`config.mk`:
```
export PLATFORM = asap7
export DESIGN_NAME = uart_core
export DESIGN_NICKNAME = d
export VERILOG_FILES = /design/src/rtl/uart_core.sv
export SDC_FILE = /design/constraint.sdc
export NUM_CORES = 1
export LEC_CHECK = 0
export BUFFER_PORTS_ARGS = -buffer_cell BUFx2_ASAP7_75t_R
export CAP_MARGIN = 20
export CELL_PAD_IN_SITES_DETAIL_PLACEMENT = 1
export CELL_PAD_IN_SITES_GLOBAL_PLACEMENT = 1
export CORE_UTILIZATION = 54
export CORNER = WC
export DETAILED_ROUTE_END_ITERATION = 16
export PLACE_DENSITY = 0.88
export SYNTH_ARGS = -nofsm -noshare
export SYNTH_HDL_FRONTEND = slang
export SYNTH_SLANG_ARGS = --single-unit
```
`constraint.sdc`:
```
# times in ps, capacitances in fF
create_clock -name clk -period 1590 [get_ports clk]
set_input_delay 238.5 -clock clk [delete_from_list [all_inputs] [get_ports clk]]
set_output_delay 238.5 -clock clk [all_outputs]
set_load 10 [all_outputs]
```
`src/rtl/uart_core.sv`:
```
`default_nettype none
// ============================================================================
// Module   : uart_core
// Brief    : Full-duplex UART with TX/RX FIFOs, optional parity, 1-2 stop bits
// Revision : 1.0 - initial release
// ============================================================================

module uart_core_fifo #(
  parameter int WIDTH = 8,
  parameter int DEPTH = 4
) (
  input  logic             clk,
  input  logic             rstn,
  input  logic             push_i,
  input  logic [WIDTH-1:0] wdata_i,
  input  logic             pop_i,
  output logic [WIDTH-1:0] rdata_o,
  output logic             full_o,
  output logic             empty_o
);
  localparam int AW = $clog2(DEPTH);

  logic [WIDTH-1:0] mem_q [DEPTH];
  logic [AW:0]      wr_q;
  logic [AW:0]      rd_q;

  // Pointers carry one extra wrap bit so full and empty are distinguishable.
  always_ff @(posedge clk) begin
    if (!rstn) begin
      wr_q <= '0;
      rd_q <= '0;
    end else begin
      if (push_i) begin
        mem_q[wr_q[AW-1:0]] <= wdata_i;
        wr_q                <= wr_q + 1'b1;
      end
      if (pop_i) rd_q <= rd_q + 1'b1;
    end
  end

  assign rdata_o = mem_q[rd_q[AW-1:0]];
  assign empty_o = (wr_q == rd_q);
  assign full_o  = (wr_q[AW] != rd_q[AW]) && (wr_q[AW-1:0] == rd_q[AW-1:0]);
endmodule

module uart_core #(
  parameter int DATA_WIDTH = 8,
  parameter int BAUD_RATE  = 115200,
  parameter int CLK_FREQ   = 100_000_000,
  parameter int PARITY     = 0,
  parameter int STOP_BITS  = 1,
  parameter int FIFO_DEPTH = 4
) (
  input  logic                  clk,
  input  logic                  rstn,
  input  logic                  rx_sig,
  output logic                  tx_sig,
  input  logic [DATA_WIDTH-1:0] data_from_sensor,
  input  logic                  valid_from_sensor,
  output logic                  ready_to_sensor,
  output logic [DATA_WIDTH-1:0] sensor_data,
  output logic                  sensor_valid,
  input  logic                  sensor_ready,
  output logic                  parity_err,
  output logic                  frame_err,
  output logic                  overrun
);
  localparam int CPB = CLK_FREQ / BAUD_RATE;
  localparam int CW  = $clog2(2 * CPB);
  localparam int BW  = $clog2(DATA_WIDTH);
  localparam logic [CW-1:0] BIT_LAST  = CW'(CPB - 1);
  localparam logic [CW-1:0] HALF_LAST = CW'(CPB / 2 - 1);
  localparam logic [CW-1:0] STOP_LAST = CW'(STOP_BITS * CPB - 1);
  localparam logic [BW-1:0] IDX_LAST  = BW'(DATA_WIDTH - 1);
  localparam logic          PAR_ODD   = (PARITY == 1);
  localparam logic          PAR_EN    = (PARITY != 0);

  localparam logic [2:0] S_IDLE  = 3'd0;
  localparam logic [2:0] S_START = 3'd1;
  localparam logic [2:0] S_DATA  = 3'd2;
  localparam logic [2:0] S_PAR   = 3'd3;
  localparam logic [2:0] S_STOP  = 3'd4;

  // ---------------------------------------------------------------- TX path
  logic [DATA_WIDTH-1:0] tx_head;
  logic                  tx_full, tx_empty, tx_pop, tx_load, tx_alive_q;
  logic [2:0]            tx_state_q, tx_state_d;
  logic [CW-1:0]         tx_cnt_q, tx_cnt_d;
  logic [BW-1:0]         tx_idx_q, tx_idx_d;
  logic [DATA_WIDTH-1:0] tx_shift_q, tx_shift_d;
  logic                  tx_par_q, tx_par_d, tx_q, tx_d;

  uart_core_fifo #(.WIDTH(DATA_WIDTH), .DEPTH(FIFO_DEPTH)) u_tx_fifo (
    .clk(clk), .rstn(rstn), .push_i(valid_from_sensor && ready_to_sensor),
    .wdata_i(data_from_sensor), .pop_i(tx_pop), .rdata_o(tx_head),
    .full_o(tx_full), .empty_o(tx_empty)
  );

  always_comb begin
    tx_state_d = tx_state_q;
    tx_cnt_d   = tx_cnt_q + 1'b1;
    tx_idx_d   = tx_idx_q;
    tx_shift_d = tx_shift_q;
    tx_par_d   = tx_par_q;
    tx_d       = tx_q;
    tx_pop     = 1'b0;
    tx_load    = 1'b0;
    case (tx_state_q)
      S_START: if (tx_cnt_q == BIT_LAST) begin
        tx_state_d = S_DATA;
        tx_cnt_d   = '0;
        tx_idx_d   = '0;
        tx_d       = tx_shift_q[0];
      end
      S_DATA: if (tx_cnt_q == BIT_LAST) begin
        tx_cnt_d = '0;
        if (tx_idx_q == IDX_LAST) begin
          tx_state_d = PAR_EN ? S_PAR : S_STOP;
          tx_d       = PAR_EN ? tx_par_q : 1'b1;
        end else begin
          tx_idx_d   = tx_idx_q + 1'b1;
          tx_shift_d = tx_shift_q >> 1;
          tx_d       = tx_shift_q[1];
        end
      end
      S_PAR: if (tx_cnt_q == BIT_LAST) begin
        tx_state_d = S_STOP;
        tx_cnt_d   = '0;
        tx_d       = 1'b1;
      end
      S_STOP: tx_load = (tx_cnt_q == STOP_LAST);
      default: begin
        tx_cnt_d = '0;
        tx_load  = !tx_empty;
      end
    endcase
    // Both IDLE and end-of-STOP reload here, so back-to-back frames have no gap.
    if (tx_load) begin
      tx_cnt_d = '0;
      if (!tx_empty) begin
        tx_pop     = 1'b1;
        tx_state_d = S_START;
        tx_shift_d = tx_head;
        tx_par_d   = (^tx_head) ^ PAR_ODD;
        tx_d       = 1'b0;
      end else begin
        tx_state_d = S_IDLE;
        tx_d       = 1'b1;
      end
    end
  end

  always_ff @(posedge clk) begin
    if (!rstn) begin
      tx_state_q <= S_IDLE;
      tx_cnt_q   <= '0;
      tx_idx_q   <= '0;
      tx_shift_q <= '0;
      tx_par_q   <= 1'b0;
      tx_q       <= 1'b1;
      tx_alive_q <= 1'b0;
    end else begin
      tx_state_q <= tx_state_d;
      tx_cnt_q   <= tx_cnt_d;
      tx_idx_q   <= tx_idx_d;
      tx_shift_q <= tx_shift_d;
      tx_par_q   <= tx_par_d;
      tx_q       <= tx_d;
      tx_alive_q <= 1'b1;
    end
  end

  assign tx_sig          = tx_q;
  assign ready_to_sensor = tx_alive_q && !tx_full;

  // ---------------------------------------------------------------- RX path
  logic [DATA_WIDTH-1:0] rx_head;
  logic                  rx_full, rx_empty, rx_pop, rx_push, rx_done;
  logic                  rx_s1_q, rx_s2_q, rx_good, rx_bad_par;
  logic [2:0]            rx_state_q, rx_state_d;
  logic [CW-1:0]         rx_cnt_q, rx_cnt_d;
  logic [BW-1:0]         rx_idx_q, rx_idx_d;
  logic [DATA_WIDTH-1:0] rx_shift_q, rx_shift_d;
  logic                  rx_par_q, rx_par_d;
  logic                  perr_q, ferr_q, ovr_q;

  uart_core_fifo #(.WIDTH(DATA_WIDTH), .DEPTH(FIFO_DEPTH)) u_rx_fifo (
    .clk(clk), .rstn(rstn), .push_i(rx_push), .wdata_i(rx_shift_q),
    .pop_i(rx_pop), .rdata_o(rx_head), .full_o(rx_full), .empty_o(rx_empty)
  );

  always_comb begin
    rx_state_d = rx_state_q;
    rx_cnt_d   = rx_cnt_q + 1'b1;
    rx_idx_d   = rx_idx_q;
    rx_shift_d = rx_shift_q;
    rx_par_d   = rx_par_q;
    rx_done    = 1'b0;
    case (rx_state_q)
      S_START: if (rx_cnt_q == HALF_LAST) begin
        rx_cnt_d   = '0;
        rx_idx_d   = '0;
        rx_state_d = rx_s2_q ? S_IDLE : S_DATA;
      end
      S_DATA: if (rx_cnt_q == BIT_LAST) begin
        rx_cnt_d   = '0;
        rx_shift_d = {rx_s2_q, rx_shift_q[DATA_WIDTH-1:1]};
        rx_idx_d   = rx_idx_q + 1'b1;
        if (rx_idx_q == IDX_LAST) rx_state_d = PAR_EN ? S_PAR : S_STOP;
      end
      S_PAR: if (rx_cnt_q == BIT_LAST) begin
        rx_cnt_d   = '0;
        rx_par_d   = rx_s2_q;
        rx_state_d = S_STOP;
      end
      S_STOP: if (rx_cnt_q == BIT_LAST) begin
        rx_cnt_d   = '0;
        rx_done    = 1'b1;
        rx_state_d = S_IDLE;
      end
      default: begin
        rx_cnt_d = '0;
        if (!rx_s2_q) rx_state_d = S_START;
      end
    endcase
  end

  assign rx_bad_par = PAR_EN && (((^rx_shift_q) ^ rx_par_q) != PAR_ODD);
  assign rx_good    = rx_done && rx_s2_q && !rx_bad_par;
  assign rx_pop     = sensor_valid && sensor_ready;
  assign rx_push    = rx_good && (!rx_full || rx_pop);

  always_ff @(posedge clk) begin
    if (!rstn) begin
      rx_s1_q    <= 1'b1;
      rx_s2_q    <= 1'b1;
      rx_state_q <= S_IDLE;
      rx_cnt_q   <= '0;
      rx_idx_q   <= '0;
      rx_shift_q <= '0;
      rx_par_q   <= 1'b0;
      perr_q     <= 1'b0;
      ferr_q     <= 1'b0;
      ovr_q      <= 1'b0;
    end else begin
      rx_s1_q    <= rx_sig;
      rx_s2_q    <= rx_s1_q;
      rx_state_q <= rx_state_d;
      rx_cnt_q   <= rx_cnt_d;
      rx_idx_q   <= rx_idx_d;
      rx_shift_q <= rx_shift_d;
      rx_par_q   <= rx_par_d;
      ferr_q     <= rx_done && !rx_s2_q;
      perr_q     <= rx_done && rx_s2_q && rx_bad_par;
      ovr_q      <= rx_good && rx_full && !rx_pop;
    end
  end

  assign sensor_valid = !rx_empty;
  assign sensor_data  = sensor_valid ? rx_head : '0;
  assign parity_err   = perr_q;
  assign frame_err    = ferr_q;
  assign overrun      = ovr_q;
endmodule

`default_nettype wire

```
Word-level counts from Yosys, hierarchy flattened
Memory sizes are Yosys's and may differ from the RTL's. A register that Yosys moved wholly into a read port is not among the register bits.
Index checks and enable logic that the tools add are counted.

cells by class
  add/sub/neg operators = 8
  multiply operators = 0
  div/mod/pow operators = 0
  $lt $le $gt $ge = 0
  eq/ne operators = 32
  shift operators = 0
  muxes and demuxes = 56
  bitwise logic cells = 1
  reduce and logical (&&, ||, !) cells = 29

operators by type and width
  cell                                                               number
  3-bit 2-to-1 mux                                                   16
  8-bit 2-to-1 mux                                                   6
  11-bit case mux with 2 select lines                                2
  11-bit 2-to-1 mux                                                  3
  11-bit by 1-bit adder with 11-bit output, second input constant    2
  11-bit by 10-bit == test with 1-bit output, second input constant  2
  3-bit by 1-bit adder with 3-bit output, second input constant      6
  1-bit 2-to-1 mux                                                   18
  2-bit inequality test, second input constant                       8
  3-bit by 2-bit == test with 1-bit output, second input constant    4
  3-bit == test, second input constant                               4
  3-bit inequality test, second input constant                       4
  3-bit case mux with 2 select lines                                 2
  3-bit case mux with 4 select lines                                 1
  11-bit by 9-bit == test with 1-bit output, second input constant   1
  1-bit logical AND                                                  10
  2-bit 2-to-1 mux                                                   5
  3-bit case mux with 3 select lines                                 1
  4-bit AND reduction                                                2
  3-bit by 1-bit == test with 1-bit output, second input constant    2
  3-bit == test                                                      2
  1-bit zero test                                                    6
  6-bit AND reduction                                                1
  3-bit OR reduction                                                 2
  13 further kinds                                                   16

storage, ports and cells
  register bits after elaboration = 68
  bits in latches = 0
  bits in writable memories = 64
  ROM bits = 0
  logic and storage cells = 146
  memories kept = 2

memory list
  name             words  width  read ports  clocked after Yosys merged registers in  wr ports  line  source
  u_rx_fifo.mem_q  4      8      1           1                                        1         23    logic [WIDTH-1:0] mem_q [DEPTH];
  u_tx_fifo.mem_q  4      8      1           1                                        1         23

Logic depth before layout (Yosys ltp)
Gate-level depths: netlist (run 1).

  word-level depth = 8
  mapped depth = 9
  gate-level depth less buffers = 6

By module
A second synthesis (run 1) with hierarchy kept.

unflattened totals
  cell total of the unflattened synthesis = 752
  area, all modules = 95.922 µm²

modules (own cells, without submodules)
  module          instances  cells each  area each (µm²)  sequential area each (µm²)
  uart_core_fifo  2          209         27.250           11.664
  uart_core       1          334         41.422           16.330

Worst setup path after synthesis (run 1)
Ideal clock, no wire load.

  kind = flip-flop to output port
  start = reg u_rx_fifo.wr_q[0]
  end = out sensor_data[0]
  arrival time = 357.6 ps
  required time = 1351.5 ps
  slack = 993.9 ps
  stages on the path, launching flop included = 5
  path buffers = 1
  cells stage by stage = DFFHQNx1 -> XNOR2x2 -> NAND3x1 -> BUFx2 -> OA21x2

on the way
  longest elaborated chain between the ends = 2

ends and longest elaborated chain
  element                 line  source
  start, declared         24    logic [AW:0] wr_q;
  start signal, assigned  35    wr_q <= wr_q + 1'b1;
  3-bit == test           42    assign empty_o = (wr_q == rd_q);
  8-bit 2-to-1 mux        260   assign sensor_data = sensor_valid ? rx_head : '0;
  end, declared           61    output logic [DATA_WIDTH-1:0] sensor_data,

Every way passes these cells.

Final worst setup path (run 1)
  start = reg u_rx_fifo.wr_q[0]
  end = out sensor_data[5]

Same word-level chain as after synthesis.

==> results.sh, run 1 <==
export IMPL_status="finished, final reports clean"
export IMPL_ys_flop_type="DFFHQNx1"
export IMPL_rows=48
export IMPL_synth_top_cell_by_area="DFFHQNx1"
export IMPL_cts_buffer_depth=2
export IMPL_min_path_cells=1
export IMPL_final_nets=746
export IMPL_synth_commonest_cells="DFFHQNx1, NAND2x1, OA21x2"
export IMPL_async_reset_ff_share_pct=0
export IMPL_r2r_cells=6
export IMPL_path_class="flip-flop to output pin"
export IMPL_hold_end="rx_s2_q"
export IMPL_power_leakage_uw=1.29
export IMPL_cts_sinks=136
export IMPL_die_area_um2=234
export IMPL_nFillCells=1209
export IMPL_setup_worst_path_start_class="flip-flop"
export IMPL_dr_pass1_iters=3
export IMPL_cellPowerDensity_nw_per_um2=2420
export IMPL_synth_seq_cells=136
export IMPL_ant_nets=0
export IMPL_grt_pass1_wl_um=2730
export IMPL_fin_crit_sh_pct=46.3
export IMPL_setup_tns_ps=0
export IMPL_total_power_uw=246
export IMPL_r2r_slack_ps=965
export IMPL_die_w_um=15.3
export IMPL_cts_setup_buffers=0
export IMPL_yosysMostFrequentCell="DFFHQNx1"
export IMPL_ctsHoldBuffers=0
export IMPL_drc=0
export IMPL_dp_worst_setup_slack_ps=907
export IMPL_hpwl_um=1130
export IMPL_synthTopCellsByArea="DFFHQNx1, NAND2x1, OA21x2"
export IMPL_synth_top_area_share_pct=41.5
export IMPL_fin_crit_ps=737
export IMPL_htree_levels=4
export IMPL_yosysSeqAreaShare_pct=41.5
export IMPL_syn_avg_cell_area_um2=0.131
export IMPL_startpoint="u_rx_fifo.wr_q[0]"
export IMPL_crit_family="flip-flops"
export IMPL_place_port_buffers=25
export IMPL_cp_required_ps=1352
export IMPL_track_usage_pct=8.96
export IMPL_syn_area_um2=95.7
export IMPL_crit_buf_inv=1
export IMPL_n_antenna_cell=0
export IMPL_wl_per_cell_um=1.92
export IMPL_vdd_drop_max_v=0.000748
export IMPL_hp_class="flip-flop to flip-flop"
export IMPL_synthDistinctLibCells=35
export IMPL_grt_pass1_vias=5950
export IMPL_clock_latency_ps=124
export IMPL_finalHoldViolations=0
export IMPL_cts_root_buf="BUFx4"
export IMPL_ios=27
export IMPL_grt_overflow=0
export IMPL_slew_headroom_pct=24.5
export IMPL_worst_path_max_fanout=11
export IMPL_vias=5951
export IMPL_final_max_slew_viol_count=0
export IMPL_cp_slowest_cell="DFFHQNx1"
export IMPL_whs_ps=68.3
export IMPL_tightest_slew_ps=242
export IMPL_clock_skew_final_ps=8.86
export IMPL_area_growth_pct=6.22
export IMPL_core_area_um2=171
export IMPL_fin_ws_ps=853
export IMPL_yosysWarnings=1
export IMPL_r2r_end="u_rx_fifo.mem_q[0][5]"
export IMPL_rsz0062_at_grt="no"
export IMPL_cts_resized=0
export IMPL_worstPathArrival_ps=498
export IMPL_grt_max_degree=38
export IMPL_cts_tree="built"
export IMPL_r2r_start="rx_cnt_q[0]"
export IMPL_wirelength_um=1620
export IMPL_cp_end_kind="output pin"
export IMPL_path_cells="XNOR2x2 > NAND3x1 > OA21x2 > BUFx2"
export IMPL_cap_violations=0
export IMPL_clkTransAtPathRegs_ps=22
export IMPL_syn_inst=733
export IMPL_drt_first_iter_violations=170
export IMPL_numCtsBuffers=17
export IMPL_synth_nets=746
export IMPL_min_delay_start="rx_s1_q"
export IMPL_drive_gt1_share_pct=37.9
export IMPL_fmax_mhz=1360
export IMPL_dieHeight_um=15.3
export IMPL_avgViaCountPerCell=7.07
export IMPL_slowest_delay_ps=110
export IMPL_initial_core_util_pct=55.8
export IMPL_gp_congestion=0.542
export IMPL_setup_viol=0
==> stage by stage <==
stage	cells	util, %	instance area [um^2]
2_1_floorplan	733	-	95.7
3_3_place_gp	810	56.1	96.2
3_5_place_dp	810	56.1	96.2
4_1_cts	842	59.3	102
5_1_grt	842	59.3	102
6_report	842	59.3	102
==> cell families after synthesis <==
| family | synth area share [%] |
|---|---|
| flip-flops | 41.5 |
| XOR/XNOR | 3.35 |
| other | 0.0457 |
| buffers and inverters | 8.02 |
| AO/OA/AOI/OAI | 20.7 |
| AND/OR/NAND/NOR | 26.4 |
==> area by class of cell <==
type	count	area [um^2]	area share (%)
Clock buffer	28	5.10	5.02
Multi-Input combinational cell	472	48.3	47.5
Sequential cell	136	39.7	39.1
Tap cell	96	2.80	2.76
Clock inverter	4	0.292	0.287
Timing Repair Buffer	27	1.97	1.94
Tie cell	1	0.0437	0.0430
Inverter	78	3.43	3.37
==> layout by cell type (no fill, tap or decap), drive strengths merged <==
master,instances
DFFHQN,136
NAND2,117
OA21,94
INV,82
BUF,55
OA211,44
AND2,37
AND3,30
OR3,22
OR2,22
AO21,13
NOR2,12
XNOR2,10
XOR2,10
OR4,10
AND4,10
AOI211,9
NAND3,7
OAI21,7
AOI21,6
NOR3,4
AND5,2
OA31,1
OR5,1
AO31,1
AO32,1
OAI22,1
AOI22,1
TIELO,1
==> routing by layer <==
layer / GRT usage, % / wire length, um / vias to the layer above / part of all wire (%)
M7: 0 / 0 / - / 0
M6: 0 / 0 / 0 / 0
M5: 2.21 / 26 / 0 / 1.6
M4: 2.58 / 94 / 31 / 5.8
M3: 19.2 / 840 / 180 / 52
M2: 19.4 / 655 / 3307 / 41
M1: - / - / 2433 / -
==> sequential cells by signal, indices dropped and copies added, names as in the netlist, 8 cells and up, named ones only <==
signal,cells
u_rx_fifo.mem_q,32
tx_cnt_q,11
rx_cnt_q,11
u_tx_fifo.mem_q,32
tx_shift_q,8
rx_shift_q,8
==> how the worst max path moves through the flow <==
stage | cells after the start | endpoint
after floorplan | 4 | sensor_data[0]
after global placement | 6 | u_rx_fifo.mem_q[0][5]
after detailed placement | 6 | u_rx_fifo.mem_q[1][6]
after CTS | 4 | sensor_data[5]
after global routing | 4 | sensor_data[5]
final | 4 | sensor_data[5]
==> power by group <==
part / leakage, uW / switching [uW] / internal (uW) / total [uW]
Combinational: 0.784 / 26.6 / 31.9 / 59.3
Sequential: 0.395 / 9.48 / 94.6 / 104
Clock: 0.107 / 30.2 / 51.5 / 81.8
Power figures use the tool's default switching activity.
==> inputs of run 2 (changes only) <==
--- a/config.mk
+++ b/config.mk
@@ -9,10 +9,10 @@
 export CAP_MARGIN = 20
 export CELL_PAD_IN_SITES_DETAIL_PLACEMENT = 1
 export CELL_PAD_IN_SITES_GLOBAL_PLACEMENT = 1
-export CORE_UTILIZATION = 54
+export CORE_UTILIZATION = 50
 export CORNER = WC
 export DETAILED_ROUTE_END_ITERATION = 16
-export PLACE_DENSITY = 0.88
+export PLACE_DENSITY = 0.83
 export SYNTH_ARGS = -nofsm -noshare
 export SYNTH_HDL_FRONTEND = slang
 export SYNTH_SLANG_ARGS = --single-unit
==> constraint.sdc (replaced) <==
# times in ps, capacitances in fF
create_clock -name clk -period 700 [get_ports clk]
set_input_delay 105 -clock clk [delete_from_list [all_inputs] [get_ports clk]]
set_output_delay 105 -clock clk [all_outputs]
set_load 10 [all_outputs]
==> results.sh, run 2 (same netlist as run 1, synthesis figures left out) <==
export IMPL_worst_path_max_fanout=16
export IMPL_power_leakage_uw=1.32
export IMPL_dp_worst_setup_slack_ps=84.0
export IMPL_fin_util_pct=55.4
export IMPL_drc=0
export IMPL_busiest_layer="M3"
export IMPL_final_nets=747
export IMPL_die_area_um2=251
export IMPL_slew_headroom_pct=21.4
export IMPL_track_usage_pct=8.20
export IMPL_hpwl_um=1110
export IMPL_dr_pass1_iters=4
export IMPL_clock_latency_ps=124
export IMPL_cts_sinks=136
export IMPL_mostFrequentLayoutCell="DFFHQNx1"
export IMPL_wirelength_um=1590
export IMPL_rows=50
export IMPL_grt_overflow=0
export IMPL_cp_end_kind="flip-flop"
export IMPL_status="finished, final reports clean"
export IMPL_grt_m2_usage_pct=17.5
export IMPL_cts_root_buf="BUFx4"
export IMPL_final_cells=847
export IMPL_die_w_um=15.8
export IMPL_place_port_buffers=25
export IMPL_most_common_layout_cells="DFFHQNx1, NAND2x1, OA21x2, INVx1, OA211x2"
export IMPL_r2r_slack_ps=79
export IMPL_total_power_uw=593
export IMPL_setup_viol=0
export IMPL_drive_gt1_share_pct=38.0
export IMPL_tightest_slew_ps=251
export IMPL_drt_first_iter_violations=126
export IMPL_clock_skew_final_ps=8.07
export IMPL_vias=5815
export IMPL_fin_crit_sh_pct=88.8
export IMPL_seqCellArea_um2=39.7
export IMPL_crit_top_cell="OR4x1"
export IMPL_setup_worst_path_start_class="flip-flop"
export IMPL_finalHoldViolations=0
export IMPL_cp_required_ps=800
export IMPL_final_max_slew_viol_count=0
export IMPL_grtUsagem3_pct=17.5
export IMPL_nFillCells=1242
export IMPL_rsz0062_at_grt="no"
export IMPL_core_area_um2=186
export IMPL_path_cells="OR4x1 > OR5x1 > OR4x1 > OR4x1 > NAND2x1 > OA21x2"
export IMPL_startpoint="rx_cnt_q[0]"
export IMPL_cts_setup_buffers=0
export IMPL_slowest_delay_ps=136
export IMPL_grt_max_degree=45
export IMPL_fin_ws_ps=78.7
export IMPL_avgViaCountPerCell=6.87
export IMPL_cellPowerDensity_nw_per_um2=5760
export IMPL_cp_slowest_cell="OR4x1"
export IMPL_path_class="flip-flop to flip-flop"
export IMPL_area_growth_pct=7.71
export IMPL_cts_buffer_depth=2
export IMPL_fmax_mhz=1610
export IMPL_initial_core_util_pct=51.5
export IMPL_wl_per_cell_um=1.88
export IMPL_vdd_drop_max_v=0.00185
export IMPL_dieHeight_um=15.8
export IMPL_placed_cells=814
export IMPL_ant_nets=0
export IMPL_grt_pass1_vias=5917
export IMPL_r2r_end="u_rx_fifo.mem_q[0][3]"
export IMPL_cp_endpoint="u_rx_fifo.mem_q[0][3]"
export IMPL_use_m4_pct=2.54
export IMPL_clkTransAtPathRegs_ps=24
export IMPL_numCtsBuffers=17
export IMPL_r2r_cells=6
export IMPL_n_antenna_cell=0
export IMPL_gp_congestion=0.565
export IMPL_cts_tree="built"
export IMPL_grt_pass1_wl_um=2700
export IMPL_multi_input_area_um2=48.3
export IMPL_hp_class="primary input to flip-flop"
export IMPL_setup_tns_ps=0
export IMPL_ios=27
export IMPL_worstPathArrival_ps=721
export IMPL_r2r_start="rx_cnt_q[0]"
export IMPL_htree_levels=4
export IMPL_cap_violations=0
export IMPL_fin_crit_ps=621
run 2: cell types whose count changed in the layout (fill, tap and decap cells not counted), sizes merged:
cell / delta
BUF: +1
run 2: power breakdown:
| part | internal (uW) | switching, uW |
|---|---|---|
| logic | 74.6 | 59.2 |
| registers | 215 | 21.7 |
| clock network | 149 | 73.1 |
run 2: worst min path at each step:
| stage | startpoint | endpoint | depth (start not counted) |
|---|---|---|---|
| finish | rx_sig | rx_s1_q | 2 |
| global route | rx_sig | rx_s1_q | 2 |
| CTS | rx_sig | rx_s1_q | 2 |
| detailed placement | rx_s1_q | rx_s2_q | 1 |
| global placement | rx_s1_q | rx_s2_q | 1 |
| floorplan | rx_s1_q | rx_s2_q | 1 |
run 2: area by class of cell:
cell class | count | area share [%]
Clock buffer | 28 | 6.01
Clock inverter | 4 | 0.354
Inverter | 78 | 3.33
Multi-Input combinational cell | 472 | 46.9
Sequential cell | 136 | 38.5
Tap cell | 100 | 2.83
Tie cell | 1 | 0.0425
Timing Repair Buffer | 28 | 2.05
run 2: what timing repair did:
| item | 4_1_cts | 5_1_grt |
|---|---|---|
| hold endpoints to repair | 1 | 0 |
| hold buffers | 1 | 0 |
| resized for setup | 0 | 0 |
run 2: metrics by stage:
stage	hold WS [ps]	area (um^2)
floorplan	67.4	95.7
global placement	68.0	96.4
detailed placement	69.6	96.4
CTS	14.8	103
global route	9.80	103
finish	17.8	103
run 2: worst max-delay path, delay by kind of cell (launching register included):
kind             cells  cell delay, ps
AND/OR/NAND/NOR      5             443
AO/OA/AOI/OAI        1              38
flip-flops           1             112
run 2: per-layer routing:
metal  vias up  share of wire, %  wire length (um)
M7           -                 0                 0
M6           0                 0                 0
M5           0               1.9                30
M4          36               5.0                79
M3         156                52               833
M2        3188                41               648
M1        2435                 -                 -
==> inputs of run 3 (changes only) <==
==> constraint.sdc (replaced) <==
# times in ps, capacitances in fF
create_clock -name clk -period 700 [get_ports clk]
set_input_delay 35 -clock clk [delete_from_list [all_inputs] [get_ports clk]]
set_output_delay 35 -clock clk [all_outputs]
set_load 10 [all_outputs]
==> results.sh, run 3 (same netlist as run 1, synthesis figures left out) <==
export IMPL_min_path_cells=4
export IMPL_r2r_slack_ps=82
export IMPL_worst_path_max_fanout=16
export IMPL_numCtsBuffers=17
export IMPL_wl_m4_um=63
export IMPL_ios=27
export IMPL_cp_end_kind="flip-flop"
export IMPL_avgViaCountPerCell=6.80
export IMPL_fmax_mhz=1620
export IMPL_wl_m2_um=677
export IMPL_dr_pass1_iters=4
export IMPL_tightest_slew_ps=254
export IMPL_whs_ps=6.82
export IMPL_die_area_um2=251
export IMPL_r2r_cells=6
export IMPL_drc=0
export IMPL_design_area_um2=105
export IMPL_worstPathArrival_ps=718
export IMPL_rsz0062_at_grt="no"
export IMPL_cellPowerDensity_nw_per_um2=5430
export IMPL_cp_endpoint="u_rx_fifo.mem_q[0][6]"
export IMPL_setup_viol=0
export IMPL_clock_latency_ps=123
export IMPL_mostFrequentLayoutCell="DFFHQNx1"
export IMPL_cts_sinks=136
export IMPL_cts_setup_buffers=0
export IMPL_setup_tns_ps=0
export IMPL_grt_max_degree=44
export IMPL_rows=50
export IMPL_die_w_um=15.8
export IMPL_clock_skew_final_ps=7.97
export IMPL_r2r_end="u_rx_fifo.mem_q[0][6]"
export IMPL_grt_pass1_vias=5969
export IMPL_cp_required_ps=799
export IMPL_wl_per_cell_um=1.81
export IMPL_place_port_buffers=25
export IMPL_status="finished, final reports clean"
export IMPL_cts_root_buf="BUFx4"
export IMPL_initial_core_util_pct=51.5
export IMPL_setup_worst_path_start_class="flip-flop"
export IMPL_gp_congestion=0.551
export IMPL_cts_tree="built"
export IMPL_area_growth_pct=9.54
export IMPL_core_area_um2=186
export IMPL_n_antenna_cell=0
export IMPL_hp_class="primary input to flip-flop"
export IMPL_drt_first_iter_violations=88
export IMPL_vdd_drop_max_v=0.00203
export IMPL_final_nets=772
export IMPL_dieHeight_um=15.8
export IMPL_startpoint="rx_cnt_q[0]"
export IMPL_power_leakage_uw=1.32
export IMPL_cts_buffer_depth=2
export IMPL_wl_m3_um=815
export IMPL_track_usage_pct=8.14
export IMPL_fin_crit_sh_pct=88.3
export IMPL_fin_crit_ps=618
export IMPL_vias=5932
export IMPL_slew_headroom_pct=20.8
export IMPL_path_class="flip-flop to flip-flop"
export IMPL_drive_gt1_share_pct=40.0
export IMPL_cap_violations=0
export IMPL_hpwl_um=1090
export IMPL_ant_nets=0
export IMPL_r2r_start="rx_cnt_q[0]"
export IMPL_clkTransAtPathRegs_ps=24
export IMPL_most_common_layout_cells="DFFHQNx1, NAND2x1, OA21x2, INVx1, BUFx2"
export IMPL_final_max_slew_viol_count=0
export IMPL_grt_overflow=0
export IMPL_grt_pass1_wl_um=2710
export IMPL_placed_area_um2=96.4
export IMPL_nFillCells=1281
export IMPL_htree_levels=4
export IMPL_finalHoldViolations=0
export IMPL_wirelength_um=1580
run 3: timing repair:
action	in CTS	in global routing
hold buffers	26	0
gates resized for setup	0	0
endpoints found under the hold margin	43	0
run 3: cell type report:
type | count | area [um^2] | area share, %
clock buffer | 20 | 4.45 | 4.24
clock inverter | 12 | 2.04 | 1.95
inverter | 78 | 3.43 | 3.27
multi-input combinational | 472 | 48.3 | 46.1
sequential | 136 | 39.7 | 37.9
tap | 100 | 2.92 | 2.78
tie | 1 | 0.0437 | 0.0417
timing repair buffer | 53 | 3.94 | 3.76
run 3: worst min path at each step:
stage	from	end	slack, ps
after global placement	rstn	tx_alive_q	59
after detailed placement	rstn	tx_alive_q	59
after global routing	data_from_sensor[6]	u_tx_fifo.mem_q[3][6]	0.5
after CTS	data_from_sensor[4]	u_tx_fifo.mem_q[3][4]	4
after floorplan	rstn	tx_alive_q	19
final	data_from_sensor[3]	u_tx_fifo.mem_q[0][3]	7
run 3: report_power, final:
group	switching, uW	internal (uW)
logic	60.1	75.9
registers	21.4	215
clock network	80.9	114
run 3: critical path, cell delays in order, from the launching register on:
cell	delay [ps]
DFFHQNx1	112
OR4x1	66
OR5x1	108
OR4x1	89
OR4x1	137
NAND2x1	40
OA21x2	39
run 3: routing by layer:
layer,share of wire (%),track usage [%]
M5,1.6,1.97
M3,52,17.3
M4,4.0,2.24
M2,43,17.9
M7,0,0
M6,0,0
run 3: through the flow:
stage               setup WS, ps  power (uW)  cells  utilization, %
floorplan                    141         361    733               -
finish                      81.6         569    872            56.4
global route                63.6         585    872            56.4
global placement            92.2         374    814            51.9
detailed placement          84.6         377    814            51.9
CTS                         78.1         571    872            56.4
